==> src/rtl/md_pkg.sv <==
// Shared encodings for the multiply/divide sequencer: op codes, FSM states,
// iteration count and the divide-by-zero LO value.
package md_pkg;

    localparam int          MD_ITER       = 32;
    localparam logic [31:0] MD_DIVZERO_LO = 32'hFFFF_FFFF;

    typedef enum logic [1:0] {
        MD_MULT  = 2'b00,
        MD_MULTU = 2'b01,
        MD_DIV   = 2'b10,
        MD_DIVU  = 2'b11
    } mdOp_t;

    typedef enum logic [1:0] {
        ST_IDLE = 2'b00,
        ST_MUL  = 2'b01,
        ST_DIV  = 2'b10,
        ST_FIX  = 2'b11
    } mdState_t;

    // MULT and DIV are the signed flavours (op bit 0 clear).
    function automatic logic isSignedOp(input logic [1:0] op);
        return !op[0];
    endfunction

endpackage

==> src/rtl/md_if.sv <==
// Execute-stage bundle between the pipeline (master) and the MD sequencer (slave).
interface md_if #(parameter int XLEN = 32);

    logic            startE;
    logic [1:0]      mdOpE;
    logic [XLEN-1:0] srcAE;
    logic [XLEN-1:0] srcBE;
    logic            mtHiE;
    logic            mtLoE;
    logic [XLEN-1:0] mtDataE;
    logic            mdUseD;
    logic [XLEN-1:0] hi;
    logic [XLEN-1:0] lo;
    logic            busy;
    logic            stallMD;
    logic            done;
    logic            divZero;

    modport master (
        output startE, mdOpE, srcAE, srcBE, mtHiE, mtLoE, mtDataE, mdUseD,
        input  hi, lo, busy, stallMD, done, divZero
    );

    modport slave (
        input  startE, mdOpE, srcAE, srcBE, mtHiE, mtLoE, mtDataE, mdUseD,
        output hi, lo, busy, stallMD, done, divZero
    );

endinterface

==> src/rtl/md_iter_step.sv <==
// One combinational iteration: shift-add multiply step or restoring divide step.
module md_iter_step #(
    parameter int XLEN = 32
) (
    input  logic              isDiv,
    input  logic [2*XLEN-1:0] acc,
    input  logic [2*XLEN-1:0] mcand,
    input  logic [XLEN-1:0]   mplier,
    output logic [2*XLEN-1:0] accNext,
    output logic [2*XLEN-1:0] mcandNext,
    output logic [XLEN-1:0]   mplierNext
);

    // Divide keeps {remainder, dividend/quotient} in acc; remainder < divisor,
    // so bit XLEN of the trial difference is a clean borrow flag.
    logic [XLEN:0] trial;

    always_comb begin
        trial      = acc[2*XLEN-1:XLEN-1] - {1'b0, mplier};
        accNext    = acc;
        mcandNext  = mcand;
        mplierNext = mplier;
        if (isDiv) begin
            if (!trial[XLEN])
                accNext = {trial[XLEN-1:0], acc[XLEN-2:0], 1'b1};
            else
                accNext = {acc[2*XLEN-2:0], 1'b0};
        end else begin
            if (mplier[0])
                accNext = acc + mcand;
            mcandNext  = {mcand[2*XLEN-2:0], 1'b0};
            mplierNext = {1'b0, mplier[XLEN-1:1]};
        end
    end

endmodule

==> src/rtl/md_sequencer.sv <==
// Iterative MULT/MULTU/DIV/DIVU sequencer owning HI/LO.
// Define MD_EARLY_TERM_EN to let MUL finish once the remaining multiplier bits are zero.
//
// state   | meaning
// IDLE    | waiting; serves MTHI/MTLO; a start loads magnitudes and signs
// MUL     | one shift-add iteration per cycle
// DIV     | one restoring-divide iteration per cycle
// FIX     | sign correction and HI/LO write-back
module md_sequencer
    import md_pkg::*;
#(
    parameter int XLEN  = 32,
    parameter int CNT_W = 5
) (
    input logic i_clk,
    input logic i_rst_n,
    md_if.slave md
);

    mdState_t          state;
    logic [CNT_W-1:0]  cnt;
    logic [2*XLEN-1:0] acc;
    logic [2*XLEN-1:0] mcand;
    logic [XLEN-1:0]   mplier;
    logic [XLEN-1:0]   hiReg;
    logic [XLEN-1:0]   loReg;
    logic              isDiv;
    logic              negRes;
    logic              negRem;
    logic              busy;
    logic              done;
    logic              divZero;

    logic [2*XLEN-1:0] accNext;
    logic [2*XLEN-1:0] mcandNext;
    logic [XLEN-1:0]   mplierNext;
    logic              sgn;
    logic [XLEN-1:0]   absA;
    logic [XLEN-1:0]   absB;
    logic [2*XLEN-1:0] prodFix;
    logic [XLEN-1:0]   quotFix;
    logic [XLEN-1:0]   remFix;
    logic              lastIter;

    md_iter_step #(.XLEN(XLEN)) uStep (
        .isDiv      (isDiv),
        .acc        (acc),
        .mcand      (mcand),
        .mplier     (mplier),
        .accNext    (accNext),
        .mcandNext  (mcandNext),
        .mplierNext (mplierNext)
    );

    always_comb begin
        sgn  = isSignedOp(md.mdOpE);
        absA = (sgn && md.srcAE[XLEN-1]) ? -md.srcAE : md.srcAE;
        absB = (sgn && md.srcBE[XLEN-1]) ? -md.srcBE : md.srcBE;
    end

    always_comb begin
        prodFix = negRes ? -acc : acc;
        quotFix = negRes ? -acc[XLEN-1:0] : acc[XLEN-1:0];
        remFix  = negRem ? -acc[2*XLEN-1:XLEN] : acc[2*XLEN-1:XLEN];
    end

    always_comb begin
        lastIter = (cnt == CNT_W'(MD_ITER - 1));
`ifdef MD_EARLY_TERM_EN
        if (!isDiv && mplierNext == '0)
            lastIter = 1'b1;
`else
`endif
    end

    always_ff @(posedge i_clk or negedge i_rst_n) begin
        if (!i_rst_n) begin
            state   <= ST_IDLE;
            cnt     <= '0;
            acc     <= '0;
            mcand   <= '0;
            mplier  <= '0;
            hiReg   <= '0;
            loReg   <= '0;
            isDiv   <= 1'b0;
            negRes  <= 1'b0;
            negRem  <= 1'b0;
            busy    <= 1'b0;
            done    <= 1'b0;
            divZero <= 1'b0;
        end else begin
            done <= 1'b0;
            case (state)
                ST_IDLE: begin
                    if (md.startE) begin
                        isDiv  <= md.mdOpE[1];
                        negRes <= sgn & (md.srcAE[XLEN-1] ^ md.srcBE[XLEN-1]);
                        negRem <= sgn & md.srcAE[XLEN-1];
                        // Divide parks the raw rs in mcand for the divide-by-zero result.
                        acc    <= md.mdOpE[1] ? {{XLEN{1'b0}}, absA} : '0;
                        mcand  <= md.mdOpE[1] ? {{XLEN{1'b0}}, md.srcAE}
                                              : {{XLEN{1'b0}}, absA};
                        mplier  <= absB;
                        cnt     <= '0;
                        busy    <= 1'b1;
                        divZero <= 1'b0;
                        state   <= md.mdOpE[1] ? ST_DIV : ST_MUL;
                    end else begin
                        if (md.mtHiE)
                            hiReg <= md.mtDataE;
                        if (md.mtLoE)
                            loReg <= md.mtDataE;
                    end
                end
                ST_MUL, ST_DIV: begin
                    acc    <= accNext;
                    mcand  <= mcandNext;
                    mplier <= mplierNext;
                    cnt    <= cnt + CNT_W'(1);
                    if (lastIter)
                        state <= ST_FIX;
                end
                ST_FIX: begin
                    if (isDiv) begin
                        if (mplier == '0) begin
                            hiReg   <= mcand[XLEN-1:0];
                            loReg   <= XLEN'(MD_DIVZERO_LO);
                            divZero <= 1'b1;
                        end else begin
                            hiReg <= remFix;
                            loReg <= quotFix;
                        end
                    end else begin
                        hiReg <= prodFix[2*XLEN-1:XLEN];
                        loReg <= prodFix[XLEN-1:0];
                    end
                    busy  <= 1'b0;
                    done  <= 1'b1;
                    state <= ST_IDLE;
                end
                default: state <= ST_IDLE;
            endcase
        end
    end

    assign md.hi      = hiReg;
    assign md.lo      = loReg;
    assign md.busy    = busy;
    assign md.done    = done;
    assign md.divZero = divZero;
    assign md.stallMD = busy & md.mdUseD;

    // The hazard unit must keep starts and MT* out of E while an operation is in flight.
    noIssueWhileBusy: assert property (@(posedge i_clk) disable iff (!i_rst_n)
        busy |-> !(md.startE || md.mtHiE || md.mtLoE));

endmodule
==> src/flat_wrapper.sv <==
// flat-port wrapper written by rule: the top's interface ports become plain ports
module md_sequencer_flat import md_pkg::*;
#(
    parameter int XLEN  = 32,
    parameter int CNT_W = 5
)
  (i_clk, i_rst_n, md_startE, md_mdOpE, md_srcAE, md_srcBE, md_mtHiE, md_mtLoE, md_mtDataE, md_mdUseD, md_hi, md_lo, md_busy, md_stallMD, md_done, md_divZero);
  md_if #(.XLEN(XLEN)) md_i ();
  input logic i_clk;
  input logic i_rst_n;
  input wire logic [$bits(md_i.startE)-1:0] md_startE;
  input wire logic [$bits(md_i.mdOpE)-1:0] md_mdOpE;
  input wire logic [$bits(md_i.srcAE)-1:0] md_srcAE;
  input wire logic [$bits(md_i.srcBE)-1:0] md_srcBE;
  input wire logic [$bits(md_i.mtHiE)-1:0] md_mtHiE;
  input wire logic [$bits(md_i.mtLoE)-1:0] md_mtLoE;
  input wire logic [$bits(md_i.mtDataE)-1:0] md_mtDataE;
  input wire logic [$bits(md_i.mdUseD)-1:0] md_mdUseD;
  output wire logic [$bits(md_i.hi)-1:0] md_hi;
  output wire logic [$bits(md_i.lo)-1:0] md_lo;
  output wire logic [$bits(md_i.busy)-1:0] md_busy;
  output wire logic [$bits(md_i.stallMD)-1:0] md_stallMD;
  output wire logic [$bits(md_i.done)-1:0] md_done;
  output wire logic [$bits(md_i.divZero)-1:0] md_divZero;
  assign md_i.startE = md_startE;
  assign md_i.mdOpE = md_mdOpE;
  assign md_i.srcAE = md_srcAE;
  assign md_i.srcBE = md_srcBE;
  assign md_i.mtHiE = md_mtHiE;
  assign md_i.mtLoE = md_mtLoE;
  assign md_i.mtDataE = md_mtDataE;
  assign md_i.mdUseD = md_mdUseD;
  assign md_hi = md_i.hi;
  assign md_lo = md_i.lo;
  assign md_busy = md_i.busy;
  assign md_stallMD = md_i.stallMD;
  assign md_done = md_i.done;
  assign md_divZero = md_i.divZero;
  md_sequencer #(.XLEN(XLEN), .CNT_W(CNT_W)) u_core (.i_clk(i_clk), .i_rst_n(i_rst_n), .md(md_i));
endmodule
==> config.mk <==
export PLATFORM = asap7
export DESIGN_NAME = md_sequencer_flat
export DESIGN_NICKNAME = d
export VERILOG_FILES = /design/src/rtl/md_pkg.sv /design/src/rtl/md_if.sv /design/src/rtl/md_iter_step.sv /design/src/rtl/md_sequencer.sv /design/src/flat_wrapper.sv
export SDC_FILE = /design/constraint.sdc
export NUM_CORES = 1
export LEC_CHECK = 0
export ABC_AREA = 1
export ABC_CLOCK_PERIOD_IN_PS = 440
export BUFFER_PORTS_ARGS = -buffer_cell BUFx4_ASAP7_75t_R
export CAP_MARGIN = 20
export CORE_MARGIN = 0.75
export CORE_UTILIZATION = 46
export CORNER = BC
export CTS_CLUSTER_SIZE = 28
export DETAILED_ROUTE_END_ITERATION = 10
export GPL_ROUTABILITY_DRIVEN = 1
export PLACE_DENSITY = 0.63
export SYNTH_ARGS = -nofsm -noshare
export SYNTH_HDL_FRONTEND = slang
export SYNTH_SLANG_ARGS = --single-unit
==> constraint.sdc <==
# times in ps, capacitances in fF
create_clock -name i_clk -period 440 [get_ports i_clk]
set_input_delay 88 -clock i_clk [delete_from_list [all_inputs] [get_ports i_clk]]
set_output_delay 88 -clock i_clk [all_outputs]
set_load 2 [all_outputs]
# [Word-level counts from Yosys, hierarchy flattened]
# Index checks and enable logic that the tools add are counted.
[word_totals] ff_bits=237 inputBits=104 output_inout_bits=68 word_cells=96
[classes] add_sub_neg=8 eq_ne=13 mux=41 n_bitwise=4 n_reduce_logical=17
[op_table] operator="32-bit 2-to-1 mux" count=16
[op_table] operator="64-bit 2-to-1 mux" count=7
[op_table] operator="64-bit one-hot mux with 2 select lines" count=2
[op_table] operator="32-bit one-hot mux with 2 select lines" count=3
[op_table] operator="32-bit negator" count=4
[op_table] operator="64-bit adder" count=1
[op_table] operator="64-bit negator" count=1
[op_table] operator="33-bit by 32-bit subtractor with 33-bit output" count=1
[op_table] operator="32-bit logical NOT" count=1
[op_table] operator="3-bit AND reduction" count=4
[op_table] operator="2-bit inequality test, second input constant" count=5
[op_table] operator="5-bit one-hot mux with 2 select lines" count=1
[op_table] operator="2-bit AND reduction" count=4
[op_table] operator="2-bit 2-to-1 mux" count=3
[op_table] operator="2-bit by 1-bit inequality test with 1-bit output, second input constant" count=3
[op_table] operator="2-bit one-hot mux with 3 select lines" count=1
[op_table] operator="5-bit by 1-bit adder with 5-bit output, second input constant" count=1
[op_table] operator="5-bit == test, second input constant" count=1
[op_table] operator="1-bit 2-to-1 mux" count=5
[op_table] operator="5-bit 2-to-1 mux" count=1
[op_table] operator="2-bit == test, second input constant" count=2
[op_table] operator="1-bit one-hot mux with 2 select lines" count=2
[op_table] operator="4-bit AND reduction" count=1
[op_table] operator="2-bit nonzero test" count=2
[op_table] operator="8 further kinds" count=11

# [Logic depth before layout (Yosys ltp)]
# Gate-level depths: netlist (run 1).
[depth] depth_word=6 depth_mapped=16 mapped_depth_nobuf=15

# [By module]
# From an unflattened synthesis (run 1), not the netlist that was laid out.
[hier_totals] cells_unflattened=4529 hier_area_um2=496.828
[modules_own_cells] mod="md_sequencer" n_inst=1 cells_each=2352 area_per_inst_um2=285.841 seq_area_each_um2=89.842
[modules_own_cells] mod="md_iter_step" n_inst=1 cells_each=2177 area_per_inst_um2=210.987 seq_area_each_um2=0.000

# [Worst setup path before layout (run 1)]
# No wires, ideal clock.
[synth_timing] kind="flip-flop to flip-flop" start="register u_core.acc[31]" end="register u_core.acc[48]" setup_ps=15.4 arrival_ps=321.8 required_ps=424.6 path_slack_ps=102.7 path_stages_with_launch=17 path_buffers=2 synth_period_minus_slack_ps=337.3 cell_sequence="DFFASRHQNx1 > BUFx2 > INVx1 > NOR2x1 > FAx1 > INVx1 > NOR2x1 > OAI21x1 > OAI21x1 > AOI21x1 > OAI21x1 > NOR2x2 > NOR2x2 > BUFx12f > NAND2x1 > AOI21x1 > OAI21x1"
[synth_between] elab_chain_cells=4 word_cells_on_any_way=6 cone_classes="add/sub (2); mux (4)"
[synth_lines] element="start, declared" line="md_sequencer.sv:22" rtl="logic [2*XLEN-1:0] acc;"
[synth_lines] element="start signal, assigned" line="md_sequencer.sv:100" rtl="acc <= md.mdOpE[1] ? {{XLEN{1'b0}}, absA} : '0;"
[synth_lines] element="start signal, assigned" line="md_sequencer.sv:116" rtl="acc <= accNext;"
[synth_lines] element="64-bit adder or 33-bit by 32-bit subtractor with 33-bit output (tied branches)" line="md_iter_step.sv:30, md_iter_step.sv:19"
[synth_lines] element="64-bit 2-to-1 mux (on tied branches)" line="md_iter_step.sv:29, md_iter_step.sv:24"
[synth_lines] element="64-bit 2-to-1 mux *" line="md_iter_step.sv:23" rtl="if (isDiv) begin"
[synth_lines] element="64-bit one-hot mux with 2 select lines *" line="md_sequencer.sv:93" rtl="case (state)"
# Every way passes the cells marked *; elsewhere a longest branch is shown, timed or not. The select of a mux whose other input is x is not followed.
# A chain may end at the register's enable or synchronous reset.

# [Worst setup path in the final report (run 1)]
[layout_timing] start="register u_core.acc[44]" end="register u_core.acc[0]"
[layout_between] elab_chain_cells=4
[layout_lines] element="33-bit by 32-bit subtractor with 33-bit output" line="md_iter_step.sv:19" rtl="trial = acc[2*XLEN-1:XLEN-1] - {1'b0, mplier};"
[layout_lines] element="64-bit 2-to-1 mux" line="md_iter_step.sv:24" rtl="if (!trial[XLEN])"
[layout_lines] element="64-bit 2-to-1 mux" line="md_iter_step.sv:23"
[layout_lines] element="64-bit one-hot mux with 2 select lines" line="md_sequencer.sv:93"
# Every way passes these cells.

==> results of run 1 <==
-- cells in the final DEF, fill, tap and decap left out, types with 5 or more instances in the layout --
master       instances
BUFx4              170
AO221x1             34
AOI22x1             22
AND2x2             117
XNOR2x2             61
AO22x1              49
NOR3x1              14
TIEHIx1            237
BUFx6f              12
NAND2x1            473
OR2x2               15
BUFx16f             14
BUFx3               65
BUFx8                5
AO21x1             291
INVx1              439
NAND3x1             44
OAI21x1            411
NOR2x2              17
NAND2x2             11
AND3x1              85
NOR2x1             415
DFFASRHQNx1        237
OR4x1                7
INVx2               21
XOR2x2             220
OA21x2              85
OAI22x1             37
AOI21x1            409
AND4x1              40
-- layer usage --
metal,vias to the layer above,GRT usage (%),wire length (um)
M1,12815,-,-
M2,20027,36.3,5090
M3,2508,29.7,6490
M4,213,5.57,1900
M5,2,1.50,204
M6,0,0,0
M7,-,0,0
-- cells in the mapped netlist (all sizes together) --
cell,count
OR2,15
AO22,49
FA,2
NAND3,44
OAI22,37
OR3,3
BUF,248
OA21,85
OR4,7
NOR3,14
XOR2,221
NOR2,432
OA211,2
OAI21,411
AOI22,22
MAJ,3
NAND2,484
TIEHI,1
AND2,118
AO21,291
INV,461
AND4,40
AND5,1
AOI211,1
AOI21,409
DFFASRHQN,237
AO32,3
OA22,2
XNOR2,62
AND3,85
AO221,34
-- sequential cells by signal, summed over array words and instances (netlist names) --
| signal | cells |
|---|---|
| u_core.md.divZero | 1 |
| u_core.mcand | 64 |
| u_core.mplier | 32 |
| u_core.cnt | 5 |
| u_core.md.lo | 32 |
| u_core.md.done | 1 |
| u_core.md.hi | 32 |
| u_core.acc | 64 |
| u_core.md.busy | 1 |
| u_core.negRem | 1 |
| u_core.negRes | 1 |
| u_core.isDiv | 1 |
| u_core.state | 2 |
-- path summary, 6_finish.rpt --
kind                                             start                            to  cells after the start
max                         u_core.acc[44]$_DFFE_PN0P_     u_core.acc[0]$_DFFE_PN0P_                     11
min                                            i_rst_n  u_core.mcand[54]$_DFFE_PN0P_                      1
max reg2reg                 u_core.acc[44]$_DFFE_PN0P_     u_core.acc[0]$_DFFE_PN0P_                     11
min reg2reg                u_core.md.lo[9]$_DFFE_PN0P_   u_core.md.lo[9]$_DFFE_PN0P_                      1
max in group asynchronous                      i_rst_n      u_core.md.done$_DFF_PN0_                      2
min in group i_clk                       md_mtDataE[5]   u_core.md.hi[5]$_DFFE_PN0P_                      3
-- worst max-delay path, delay by kind of cell, from the launching register on --
family | cells | cell delay, ps
AOI/OAI and AO/OA | 7 | 137
and+or+nand+nor | 3 | 106
DFF | 1 | 77
buffers and inverters | 1 | 29
-- stage by stage --
step / setup slack [ps] / std cells / area, um^2
6_report: 55.4 / 4376 / 473
4_1_cts: 64.1 / 4376 / 473
5_1_grt: 51.5 / 4376 / 473
3_5_place_dp: 73.7 / 4346 / 466
3_3_place_gp: 79.9 / 4346 / 466
2_1_floorplan: 103 / 4060 / 454
-- cell families after synthesis --
logic type	synth area share, %
compound gates	34.0
xor+xnor	10.2
fa+ha+maj	0.181
buf+inv	9.30
flops	20.3
other cells	0.00987
simple gates	26.0
-- power breakdown --
group | internal (mW) | switching [mW] | total (mW)
combinational | 4.08 | 5.89 | 9.97
sequential | 1.32 | 0.790 | 2.11
clock | 0.367 | 0.357 | 0.725
total | 5.77 | 7.04 | 12.8
-- final cells by class --
class	count	area share (%)
clock buffers	21	1.16
clock inverters	9	0.342
inverters	461	4.33
multi-input cells	2877	66.0
flip-flops and latches	237	19.0
well taps	286	1.76
tie cells	237	2.19
repair buffers	248	5.26
==> impl_metrics.tcl, run 1 <==
set metrics [dict create \
    path_clk_slew_ps 16 \
    power_leakage_nw 265 \
    cts_hold_buf 0 \
    max-slew-margin-rel_pct 8.81 \
    multiInputGateArea_um2 312 \
    drcViolationCount 0 \
    start_util_pct 46.5 \
    synth_cell_types 45 \
    fin_crit_sh_pct 87.4 \
    syn_avg_cell_area_um2 0.116 \
    port_buffers 171 \
    fin_util_pct 49.6 \
    grt_pass1_wl_mm 19.4 \
    clock-sinks 237 \
    peakVddDrop_uv 8370 \
    chipWidth_um 32.5 \
    cts_buffer_depth 3 \
    cts_tree "done" \
    cts_made_buffers 17 \
    hold_ws_ps 18.8 \
    area_growth_pct 6.80 \
    grt_start_max_net_pins 70 \
    num_vias 35565 \
    place_congestion 0.681 \
    crit_top_cell "AOI21x1" \
    grt_usage_pct 15.0 \
    tightest_slew_ps 292 \
    crit_chain "INVx1 > NAND2x1 > AOI21x1 > AOI21x1 > OAI21x1 > AOI21x1 > OAI21x1 > NOR2x2 > NOR2x2 > AO21x1 > AOI22x1" \
    die_y_um 32.5 \
    regArea_um2 89.8 \
    cp.arrival_ps 438 \
    fin_crit_ps 385 \
    diodes 0 \
    rsz0062_at_grt "no" \
    crit_type "flip-flop to flip-flop" \
    syn_area_um2 443 \
    hold_viol_final 0 \
    synthCells 3824 \
    ios 172 \
    design.die.area_um2 1060 \
    cap_violations 0 \
    rows 114 \
    routed_wl_mm 13.7 \
    worst_path_largest_cell_delay_ps 77 \
    finClkSkew_ps 10.8 \
    min_path_type "primary input to async pin" \
    yosysSeqAreaShare_pct 20.3 \
    postCtsResizedCells 0 \
    p_per_area_nw_per_um2 27000 \
    drtPass1Iterations 4 \
    final_max_slew_viol_count 0 \
    postCtsSetupBuffers 0 \
    cts_max_level 1 \
    viasPerCell 8.13 \
    p_total_mw 12.8 \
    grt_overflow 0 \
    clock.fmax_ghz 2.60 \
    yosysTopAreaCell "DFFASRHQNx1" \
    status "completed" \
    startpoint_type "flip-flop" \
    worst_path_max_delay_cell "DFFASRHQNx1" \
    crit_required_ps 494 \
    dr.first_iter.drc_count 786 \
    setup_viol 0 \
    synth_top_area_share_pct 20.3 \
    reg2reg_slack_ps 55 \
    cts-root-buf "BUFx8" \
    core_um2 954 \
    clk-insertion-delay-late_ps 75 \
    wl_per_cell_um 3.13 \
    crit_fanout 27 \
    synthTopCellsByArea "DFFASRHQNx1, OAI21x1, AOI21x1" \
    synth-seq-cells 237 \
    layout-drive-gt1-share_pct 20.4 \
    timing.setup.tns_ps 0 \
    dp_hpwl_mm 11.3 \
    finalNetCount 4185 \
    endpoint_kind "flip-flop" \
    yosys_warnings 1 \
    fillers 5366 \
    antenna_left 0 \
    first_global_vias 30301 \
]
(Power assumes the default switching activity.)
==> run 2, diff against run 1 <==
SYNTH_HIERARCHICAL = 1   (was default)
SYNTH_MINIMUM_KEEP_SIZE = 0   (was default)
==> impl_metrics.tcl, run 2 <==
set metrics [dict create \
    switching_share_pct 55.5 \
    chipWidth_um 34.4 \
    synthCells 4529 \
    yosysTopAreaCell "DFFASRHQNx1" \
    p_per_area_nw_per_um2 26400 \
    setup_viol 0 \
    area_growth_pct 6.12 \
    fillers 6204 \
    cp.arrival_ps 448 \
    worst_path_max_delay_cell "DFFASRHQNx1" \
    tightest_slew_ps 319 \
    grt_start_max_net_pins 103 \
    yosys_warnings 34 \
    port_buffers 171 \
    core_um2 1070 \
    netSwitchingPower_mw 7.72 \
    finalNetCount 4898 \
    design.die.area_um2 1180 \
    fin_crit_ps 397 \
    finClkSkew_ps 8.31 \
    regArea_um2 89.8 \
    max-slew-margin-rel_pct 0.163 \
    diodes 0 \
    crit_type "flip-flop to flip-flop" \
    synth_common_cells "INVx1, NAND2x1, NOR2x1, OAI21x1, AO21x1" \
    syn_area_um2 497 \
    final_cell_mix "INVx1, NAND2x1, NOR2x1" \
    drcViolationCount 0 \
    synthTopCellsByArea "DFFASRHQNx1, OAI21x1, NAND2x1" \
    peakVddDrop_uv 13100 \
    crit_required_ps 490 \
    use_m3_pct 30.7 \
    timing.setup.tns_ps 0 \
    cpLargestDelayFamily "simple AND/OR/NAND/NOR gates" \
    grt_overflow 0 \
    place_congestion 0.648 \
    top_regs "u_core/acc: 64 flops, u_core/mcand: 64 flops" \
    grt_usage_pct 14.8 \
    layout-drive-gt1-share_pct 20.3 \
    path_clk_slew_ps 12 \
    antenna_left 0 \
    grt_pass1_wl_mm 21.5 \
    synth_ff_type "DFFASRHQNx1" \
    min_path_type "primary input to async pin" \
    cts_hold_buf 0 \
    postCtsSetupBuffers 0 \
    rr_startpoint "u_core/acc[56]$_DFFE_PN0P_" \
    post-synth-top-count-cell "INVx1" \
    clock-sinks 237 \
    globalRoutem4Util_pct 3.51 \
    power_leakage_nw 300 \
    drtPass1Iterations 6 \
    cts_tree "done" \
    grt.busiest_layer "M2" \
    rows 121 \
    synth_top_area_share_pct 18.1 \
    postCtsResizedCells 0 \
    cts_made_buffers 17 \
    layout_commonest_cell "INVx1" \
    cap_violations 0 \
    final_max_slew_viol_count 0 \
    cts_buffer_depth 3 \
    clock.fmax_ghz 2.52 \
    dr.first_iter.drc_count 646 \
    cts-root-buf "BUFx8" \
    clk-insertion-delay-late_ps 70 \
    num_vias 40387 \
    crit_top_cell "NAND2x2" \
    fin_crit_sh_pct 90.3 \
    grt_util_m2_pct 35.3 \
    crit_fanout 21 \
    status "completed" \
    routed_wl_mm 15.0 \
    synth_cell_types 44 \
    p_comb_share_pct 82.4 \
    cp-startpoint "u_core/acc[56]$_DFFE_PN0P_" \
    first_global_vias 34939 \
    ios 172 \
    critPathBufInv 2 \
    dp_hpwl_mm 12.3 \
    worst_path_largest_cell_delay_ps 62 \
    clock_power_share_pct 4.8 \
    hold_viol_final 0 \
    viasPerCell 7.92 \
    synth-seq-cells 237 \
    internal-power_mw 6.18 \
    multiInputGateArea_um2 357 \
    yosysSeqAreaShare_pct 18.1 \
    ys_async_sr_fraction_pct 100 \
    post-place-ws_ps 56.2 \
    startpoint_type "flip-flop" \
    worst_slack_ps 42.8 \
    rsz0062_at_grt "no" \
    wl_per_cell_um 2.94 \
    seqPwrFrac_pct 12.8 \
    die_y_um 34.4 \
    cts_max_level 1 \
    syn_avg_cell_area_um2 0.110 \
    crit_chain "INVx1 > XOR2x2 > NOR2x1 > NAND2x2 > NOR2x2 > INVx2 > NOR2x1 > OAI21x1 > NAND3x1 > NAND2x2 > NAND2x1 > OAI21x1 > NAND2x2 > AO32x1" \
    endpoint_kind "flip-flop" \
    start_util_pct 46.3 \
]
run 2: per-stage QoR:
step                utilization (%)  instance area (um^2)  instances  hold WS (ps)  power (mW)
floorplan                         -                   507       4765          36.8        11.6
detailed placement             48.6                   521       5076          38.3        13.1
finish                         49.2                   527       5102          36.1        13.9
global route                   49.2                   527       5102          31.9        14.3
global placement               48.6                   521       5076          38.1        13.0
CTS                            49.2                   527       5102          31.3        13.7
run 2: cell families after synthesis:
kind of cell	count (synthesis)	share of synthesized area [%]
AO/OA/AOI/OAI	1509	33.6
XOR/XNOR	235	7.59
AND/OR/NAND/NOR	1598	29.7
adder cells (fa/ha/maj)	32	0.875
other	1	0.00880
buffers and inverters	917	10.1
flip-flops	237	18.1
run 2: per-layer routing:
layer / wire length (um) / share of wire [%] / vias to the layer above
M1: - / - / 14953
M2: 5580 / 37 / 22683
M3: 7380 / 49 / 2603
M4: 1640 / 11 / 142
M5: 382 / 2.5 / 6
M6: 12 / 0.080 / 0
M7: 0 / 0 / -
run 2: layout make-up:
| type | count | share of cell area (%) |
|---|---|---|
| Multi-Input combinational cell | 3374 | 67.7 |
| Sequential cell | 237 | 17.0 |
| Inverter | 677 | 5.69 |
| Timing Repair Buffer | 248 | 4.76 |
| Tie cell | 237 | 1.97 |
| Tap cell | 303 | 1.68 |
| Clock buffer | 20 | 0.993 |
| Clock inverter | 6 | 0.144 |
run 2: worst reg2reg max path: cells and delay by family, from the launching register on:
family          cells  stage delay, ps
compound gates      3              48
xor+xnor            1              40
buf+inv             2              47
simple gates        8             185
flops               1              62
run 2: worst paths after layout:
kind / endpoint / slack [ps] / cells after the start
max: u_core/acc[63]$_DFFE_PN0P_ / 43 / 14
min: u_core/mcand[44]$_DFFE_PN0P_ / 36 / 1
max reg2reg: u_core/acc[63]$_DFFE_PN0P_ / 43 / 14
min reg2reg: u_core/md.lo[6]$_DFFE_PN0P_ / 38 / 1
max in group asynchronous: u_core/acc[8]$_DFFE_PN0P_ / 264 / 2
min in group i_clk: u_core/md.lo[6]$_DFFE_PN0P_ / 38 / 1
run 2: power groups by stage:
stage / clock [mW] / sequential (mW) / combinational (mW)
final: 0.673 / 1.78 / 11.5
after global routing: 0.702 / 1.80 / 11.8
after CTS: 0.678 / 1.77 / 11.3
after detailed placement: 0 / 1.79 / 11.3
after global placement: 0 / 1.79 / 11.2
after floorplan: 0 / 1.61 / 9.98
==> run 3, diff against run 2 <==
ABC_AREA = default   (was 1)
==> impl_metrics.tcl, run 3 <==
set metrics [dict create \
    peakVddDrop_uv 7680 \
    final_cell_area_um2 462 \
    post-synth-top-count-cell "AO21x1" \
    first_global_vias 29981 \
    top_regs "u_core/acc: 64 flops, u_core/mcand: 64 flops" \
    crit_type "flip-flop to flip-flop" \
    die_y_um 32.1 \
    crit_top_cell "OA211x2" \
    multiInputGateArea_um2 305 \
    finClkSkew_ps 7.28 \
    endpoint_kind "flip-flop" \
    ios 172 \
    drcViolationCount 0 \
    cpLargestDelayFamily "compound AO/OA/AOI/OAI gates" \
    fin_crit_ps 403 \
    synth-seq-cells 237 \
    antenna_left 0 \
    clock-sinks 237 \
    synth_common_cells "AO21x1, AND2x2, INVx1, BUFx2" \
    chipWidth_um 32.1 \
    clock.fmax_ghz 2.48 \
    place_inst 4119 \
    m2_length_mm 5.13 \
    status "completed" \
    postCtsSetupBuffers 0 \
    cts_hold_buf 0 \
    wl_m3_mm 5.96 \
    setup_viol 0 \
    layout-drive-gt1-share_pct 40.1 \
    yosysTopAreaCell "DFFASRHQNx1" \
    crit_required_ps 500 \
    max-slew-margin-rel_pct 16.3 \
    ys_async_sr_fraction_pct 100 \
    synthCells 3612 \
    startpoint_type "flip-flop" \
    design.die.area_um2 1030 \
    p_per_area_nw_per_um2 27200 \
    dp_hpwl_mm 10.1 \
    grt_start_max_net_pins 124 \
    min_path_type "primary input to async pin" \
    fillers 5185 \
    dr.first_iter.drc_count 1108 \
    hold_viol_final 0 \
    crit_fanout 7 \
    start_util_pct 46.2 \
    tightest_slew_ps 268 \
    viasPerCell 8.70 \
    rr_startpoint "u_core/acc[0]$_DFFE_PN0P_" \
    p_total_mw 12.6 \
    yosysSeqAreaShare_pct 20.8 \
    cts_tree "done" \
    rows 113 \
    path_clk_slew_ps 13 \
    grt_pass1_wl_mm 18.6 \
    grt_usage_pct 14.5 \
    cp.arrival_ps 463 \
    wl_m4_mm 1.70 \
    critPathBufInv 1 \
    cts_buffer_depth 3 \
    num_vias 36107 \
    worst_path_max_delay_cell "DFFASRHQNx1" \
    crit_chain "INVx1 > AND2x2 > FAx1 > MAJx2 > AOI211x1 > OA21x2 > OA31x2 > OA211x2 > OA211x2 > OR3x1 > AND5x1 > OR4x1 > AO22x1" \
    area_growth_pct 7.30 \
    synth_ff_type "DFFASRHQNx1" \
    diodes 0 \
    synth_cell_types 47 \
    clk-insertion-delay-late_ps 69 \
    port_buffers 171 \
    cp-startpoint "u_core/acc[0]$_DFFE_PN0P_" \
    yosys_warnings 34 \
    grt_overflow 0 \
    syn_avg_cell_area_um2 0.119 \
    place_congestion 0.658 \
    routed_wl_mm 13.0 \
    stdcell_count 4148 \
    timing.setup.tns_ps 0 \
    cts_max_level 1 \
    synthTopCellsByArea "DFFASRHQNx1, AO21x1, XNOR2x2" \
    postCtsResizedCells 0 \
    final_max_slew_viol_count 0 \
    synth_top_area_share_pct 20.8 \
    cap_violations 0 \
    final_cell_mix "AO21x1, AND2x2, INVx1" \
    finalNetCount 3961 \
    wl_per_cell_um 3.14 \
    rsz0062_at_grt "no" \
    placed_area_um2 456 \
    syn_area_um2 431 \
    drtPass1Iterations 4 \
    regArea_um2 89.8 \
    power_leakage_nw 289 \
    worst_path_largest_cell_delay_ps 56 \
    cts-root-buf "BUFx8" \
    layout_commonest_cell "AO21x1" \
    core_um2 933 \
    fin_crit_sh_pct 91.6 \
    cts_made_buffers 16 \
]
## run 3: changes by cell type after synthesis, moves of 97 or more
cell / before / now
XNOR2x2: 65 / 237
OAI21x1: 514 / 71
AO21x1: 346 / 534
BUFx2: 168 / 265
INVx1: 661 / 347
NOR2x1: 519 / 76
AND2x2: 221 / 376
NAND2x1: 649 / 126
AOI21x1: 342 / 41
## run 3: report_power, final
group	internal [mW]	switching (mW)
combinational	5.24	4.87
sequential	1.38	0.355
clock	0.395	0.334
total	7.01	5.56
## run 3: final cells by class
class	instances	area share, %
Clock buffer	22	1.31
Clock inverter	6	0.107
Inverter	348	3.31
Multi-Input combinational cell	2747	66.0
Sequential cell	237	19.4
Tap cell	283	1.78
Tie cell	237	2.24
Timing Repair Buffer	268	5.86
## run 3: layer usage
metal	share of wire, %	vias to the layer above	track usage (%)
M7	0	-	0
M6	0.015	0	0
M5	1.8	2	1.72
M4	13	199	4.11
M3	46	2607	27.7
M2	39	20383	37.5
M1	-	12916	-
## run 3: per-stage QoR
stage          utilization [%]  hold slack [ps]  setup WS [ps]
4_1_cts                   49.6             34.4           43.2
2_1_floorplan                -             37.3           11.6
6_report                  49.6             35.8           36.9
5_1_grt                   49.6             35.5           30.0
3_5_place_dp              48.9             38.7           50.9
3_3_place_gp              48.9             38.3           54.5
## run 3: kinds of logic (layout without fill, tap and decap cells)
logic type,count (synthesis),count (layout),synth area share [%]
and+or+nand+nor,1070,1070,22.8
adders and majority gates,76,76,2.35
DFF,237,237,20.8
AOI/OAI and AO/OA,1239,1239,32.1
xor gates and xnor gates,362,362,13.5
buffers and inverters,627,644,8.40
other,1,237,0.0101
## run 3: worst paths after layout
kind	slack (ps)	to	cells past startpoint
worst max-delay path	37	u_core/acc[58]$_DFFE_PN0P_	13
worst min-delay path	36	u_core/acc[62]$_DFFE_PN0P_	1
worst max register to register	37	u_core/acc[58]$_DFFE_PN0P_	13
worst min register to register	40	u_core/md.hi[6]$_DFFE_PN0P_	1
max in group asynchronous	285	u_core/cnt[4]$_DFFE_PN0P_	2
min in group i_clk	40	u_core/md.hi[6]$_DFFE_PN0P_	1
